`config.mk`:
```
export PLATFORM = asap7
export DESIGN_NAME = regfile_mp
export DESIGN_NICKNAME = d
export VERILOG_FILES = /design/src/rtl/regfile_mp.sv
export SDC_FILE = /design/constraint.sdc
export NUM_CORES = 2
export LEC_CHECK = 0
export BUFFER_PORTS_ARGS = -buffer_cell BUFx2_ASAP7_75t_R
export CORE_MARGIN = 1
export CORE_UTILIZATION = 50
export CORNER = TC
export DETAILED_ROUTE_END_ITERATION = 8
export HOLD_SLACK_MARGIN = 15.0
export PLACE_DENSITY = 0.71
export SYNTH_ARGS = -nofsm -noshare
export SYNTH_HDL_FRONTEND = slang
export SYNTH_SLANG_ARGS = --single-unit
```
`constraint.sdc`:
```
# times in ps, capacitances in fF
create_clock -name clk -period 3110 [get_ports clk]
set_input_delay 466.5 -clock clk [delete_from_list [all_inputs] [get_ports clk]]
set_output_delay 466.5 -clock clk [all_outputs]
set_load 2 [all_outputs]
```
`src/rtl/regfile_mp.sv`:
```
// regfile_mp: multi-port integer register file with a per-register busy scoreboard.
// NRP combinational read ports, NWP synchronous write ports, register 0 hard-wired to zero.
// The busy bits mark registers with an in-flight writer so decode can detect RAW hazards.
// Optional feature macro: RF_BYPASS_EN forwards same-cycle write data (and busy state) to the read ports.
module regfile_mp #(
    parameter int XLEN  = 32,
    parameter int NREGS = 32,
    parameter int NRP   = 2,
    parameter int NWP   = 2,
    localparam int AW   = $clog2(NREGS)
) (
    input  logic                clk,
    input  logic                reset,
    input  logic [NRP*AW-1:0]   rd_addr_i,
    output logic [NRP*XLEN-1:0] rd_data_o,
    output logic [NRP-1:0]      rd_busy_o,
    input  logic [NWP-1:0]      wr_en_i,
    input  logic [NWP*AW-1:0]   wr_addr_i,
    input  logic [NWP*XLEN-1:0] wr_data_i,
    input  logic                iss_valid_i,
    input  logic [AW-1:0]       iss_rd_i,
    output logic [NREGS-1:0]    busy_o
);

    // Architectural state
    logic [XLEN-1:0]  regs [NREGS];
    logic [NREGS-1:0] busy_q;

    // Unpacked views of the packed port buses
    logic [AW-1:0]    rd_addr [NRP];
    logic [AW-1:0]    wr_addr [NWP];
    logic [XLEN-1:0]  wr_data [NWP];

    // Per-register write decode: whether any port hits it, and the winning data
    logic [NREGS-1:0] wr_hit;
    logic [XLEN-1:0]  wr_val [NREGS];

    // Scoreboard next-state terms
    logic [NREGS-1:0] busy_set;
    logic [NREGS-1:0] busy_clr;
    logic [NREGS-1:0] busy_d;

    // Per-read-port intermediate results
    logic [XLEN-1:0]  rd_val  [NRP];
    logic [NRP-1:0]   rd_bsy;

    // Split the packed address/data buses into per-port arrays
    always_comb begin
        for (int k = 0; k < NRP; k++) begin
            rd_addr[k] = rd_addr_i[k*AW +: AW];
        end
        for (int j = 0; j < NWP; j++) begin
            wr_addr[j] = wr_addr_i[j*AW +: AW];
            wr_data[j] = wr_data_i[j*XLEN +: XLEN];
        end
    end

    // Decode writes per register; later ports overwrite earlier ones so the highest index wins
    always_comb begin
        for (int r = 0; r < NREGS; r++) begin
            wr_hit[r] = 1'b0;
            wr_val[r] = '0;
            for (int j = 0; j < NWP; j++) begin
                if (r != 0 && wr_en_i[j] && wr_addr[j] == AW'(r)) begin
                    wr_hit[r] = 1'b1;
                    wr_val[r] = wr_data[j];
                end
            end
        end
    end

    // Scoreboard next state: issue sets, writeback clears, and a younger issue beats a writeback
    always_comb begin
        busy_set = '0;
        busy_clr = '0;
        busy_d   = '0;
        for (int r = 1; r < NREGS; r++) begin
            busy_set[r] = iss_valid_i && (iss_rd_i == AW'(r));
            busy_clr[r] = wr_hit[r];
            busy_d[r]   = busy_set[r] | (busy_q[r] & ~busy_clr[r]);
        end
    end

    // Register storage; register 0 is only ever cleared and never read back
    always_ff @(posedge clk or posedge reset) begin
        if (reset) begin
            for (int r = 0; r < NREGS; r++) begin
                regs[r] <= '0;
            end
        end else begin
            for (int r = 1; r < NREGS; r++) begin
                if (wr_hit[r]) begin
                    regs[r] <= wr_val[r];
                end
            end
        end
    end

    // Busy scoreboard register
    always_ff @(posedge clk or posedge reset) begin
        if (reset) begin
            busy_q <= '0;
        end else begin
            busy_q <= busy_d;
        end
    end

    // Read ports: stored value (zero for r0), optionally overridden by a same-cycle write
    always_comb begin
        for (int k = 0; k < NRP; k++) begin
            rd_val[k] = '0;
            rd_bsy[k] = 1'b0;
            if (rd_addr[k] != '0) begin
                rd_val[k] = regs[rd_addr[k]];
                rd_bsy[k] = busy_q[rd_addr[k]];
            end
`ifdef RF_BYPASS_EN
            for (int j = 0; j < NWP; j++) begin
                if (rd_addr[k] != '0 && wr_en_i[j] && wr_addr[j] == rd_addr[k]) begin
                    rd_val[k] = wr_data[j];
                    rd_bsy[k] = iss_valid_i && (iss_rd_i == rd_addr[k]);
                end
            end
`endif
            if (reset) begin
                rd_val[k] = '0;
                rd_bsy[k] = 1'b0;
            end
        end
    end

    // Repack read results onto the output buses
    always_comb begin
        rd_data_o = '0;
        rd_busy_o = '0;
        for (int k = 0; k < NRP; k++) begin
            rd_data_o[k*XLEN +: XLEN] = rd_val[k];
            rd_busy_o[k]              = rd_bsy[k];
        end
    end

    assign busy_o = busy_q;

endmodule

```
==> impl_metrics.tcl <==
set metrics [dict create \
    yosysWarnings 1 \
    wl_m4_um 10600 \
    clock_latency_ps 102 \
    via_per_inst 10.8 \
    worst_setup_path_end_kind "output port" \
    setup_viol 0 \
    tritoncts "done" \
    syn_to_final_growth_pct 3.10 \
    drc 0 \
    portBuffers 190 \
    design.final.nets 9081 \
    failed_checks "slew limit" \
    grt_usage_pct 20.0 \
    seq_area_frac_synth_pct 34.0 \
    start_util_pct 50.3 \
    post-cts-setup-buffers 0 \
    fmax_mhz 613 \
    drive_gt1_share_pct 27.2 \
    ant_nets 0 \
    required_ps 2644 \
    hold_path.class "reg -> reg" \
    ys_types 32 \
    synthTopCellsByCount "1,023 x DFFASRHQNx1, 976 x NOR2x1, 968 x AO221x1, 934 x NAND2x1, 902 x OA21x2" \
    m2Wirelength_um 10900 \
    die_x_um 49.7 \
    postCtsHoldBufs 0 \
    synth_ff_type "DFFASRHQNx1" \
    power.density_nw_per_um2 1340 \
    drt_iter0_drc 5020 \
    ctsResizeCount 0 \
    syn_inst 8618 \
    dr.pass1.iters 9 \
    fill_cells 11400 \
    synthTopCellsByArea "DFFASRHQNx1 34%, AO221x1 12%, OA211x2 9.1%" \
    hpwl_um 24600 \
    die_area_um2 2470 \
    gp_congestion 0.641 \
    cts_sinks 1023 \
    hold_ws_ps 78.5 \
    syn_avg_cell_area_um2 0.132 \
    ir_worst_vdd_uv 767 \
    htreeDepth 2 \
    synthArstFlopShare_pct 100 \
    cts_buffers 58 \
    routed_wl_um 43600 \
    dr_wl_m3_um 19900 \
    post_drt_wl_per_cell_um 4.61 \
    netlist_area_um2 1140 \
    num_antenna_cells 0 \
    yosysMostFrequentCell "DFFASRHQNx1" \
    design.core.area_um2 2270 \
    rows 176 \
    top_layer_used "M7" \
    clk_pin_slew_ps 17 \
    grt_first_pass_wirelength_um 58800 \
    synth_top_area_cell "DFFASRHQNx1" \
    grt_pass1_vias 82800 \
    ys_seq_elements 1023 \
    via_count 102000 \
    register_area_um2 388 \
    r2r_slack_ps 2945 \
    yosys.area.top_type_share_pct 34.0 \
    skew_ps 0 \
    gr-total-overflow 0 \
    worstPathArrival_ps 1165 \
    max_cap_viol_count 0 \
    path_class "in -> out" \
    die_h_um 49.7 \
    rsz0062_at_grt "false" \
    relSlewSlack_pct -17.9 \
    hold_viol_final 0 \
    setup_tns_ps 0 \
    status "finished with violations" \
    grt_start_max_net_pins 145 \
    cp_max_fo 144 \
    power.static_leakage_uw 0.737 \
    fin_crit_sh_pct 52.4 \
    cts_buffer_depth 3 \
    setup.worst_path.start_class "input pin" \
    finalCriticalPeriod_ps 1631 \
    clockRootBuffer "BUFx16f" \
    multi_input_area_um2 639 \
    tightestPinTransition_ps 377 \
    ios 192 \
    report.final.slew_viol_count 93 \
]
[final cells by class]
cell class	instances	area share [%]
multi-input combinational	5922	54.4
tap	441	1.10
inverter	589	2.22
clock buffer	91	2.53
clock inverter	13	0.0968
sequential	1023	33.0
timing repair buffer	369	2.83
tie	1024	3.81
[per-stage QoR]
step	setup slack (ps)	utilization, %	area, µm²	power [µW]	instances
floorplan	1128	-	1180	1130	9640
global placement	1610	50.4	1140	1180	9367
detailed placement	1601	50.4	1140	1190	9367
CTS	1604	51.8	1170	1550	9471
global route	1507	51.8	1170	1600	9472
finish	1479	51.8	1170	1570	9472
[state kept, by name, summed over array words and instances, names as in the netlist]
register	count
busy_o	31
regs	992
[cells in the final DEF, fill, tap and decap left out, types with 2 or more instances in the layout]
cell type,instances
INVx2,7
BUFx24,55
NOR2x1,976
BUFx8,10
INVx4,3
OA21x2,902
BUFx3,140
NAND2x1,934
BUFx6f,32
INVx8,2
INVx3,12
AO21x1,470
AOI21x1,400
BUFx2,197
OAI22x1,66
AO221x1,968
TIEHIx1,1023
INVx1,576
DFFASRHQNx1,1023
AO32x1,31
AOI221x1,66
BUFx10,21
AND3x1,15
AND4x1,17
OA211x2,890
BUFx16f,5
AND2x2,171
AND5x1,11
[worst max-delay path: stages]
cell and delay [ps]:
BUFx8 30, BUFx3 64, BUFx10 68, BUFx6f 102, OA211x2 86, AO221x1 34, OAI22x1 25, AOI221x1 28
BUFx2 36
[logic make-up after synthesis]
logic type	synth area share, %
other cells	0.00768
buf+inv	9.88
flops	34.0
compound gates	39.6
simple gates	16.4
[path summary, 6_finish.rpt]
| check | startpoint | end | cells after the start |
|---|---|---|---|
| min reg2reg | regs[484] | regs[484] | 2 |
| max | rd_addr_i[0] | rd_data_o[9] | 9 |
| max in group asynchronous | reset | regs[146] | 5 |
| min | regs[484] | regs[484] | 2 |
| max reg2reg | busy_o[18] | busy_o[18] | 2 |
| min in group asynchronous | reset | regs[845] | 2 |
[metal layers]
layer / global-route usage, % / up-vias
M1: - / 30900
M2: 43.2 / 54300
M3: 39.2 / 14700
M4: 11.1 / 1858
M5: 4.95 / 148
M6: 0.0814 / 18
M7: 0.226 / -
[power breakdown]
part	internal, µW	total (µW)	leakage, µW	switching, µW
combinational	318	583	0.498	265
clock	212	365	0.0485	152
sequential	511	620	0.190	109
total	1040	1570	0.737	526
Note: power is estimated with default switching activity, not from simulation.
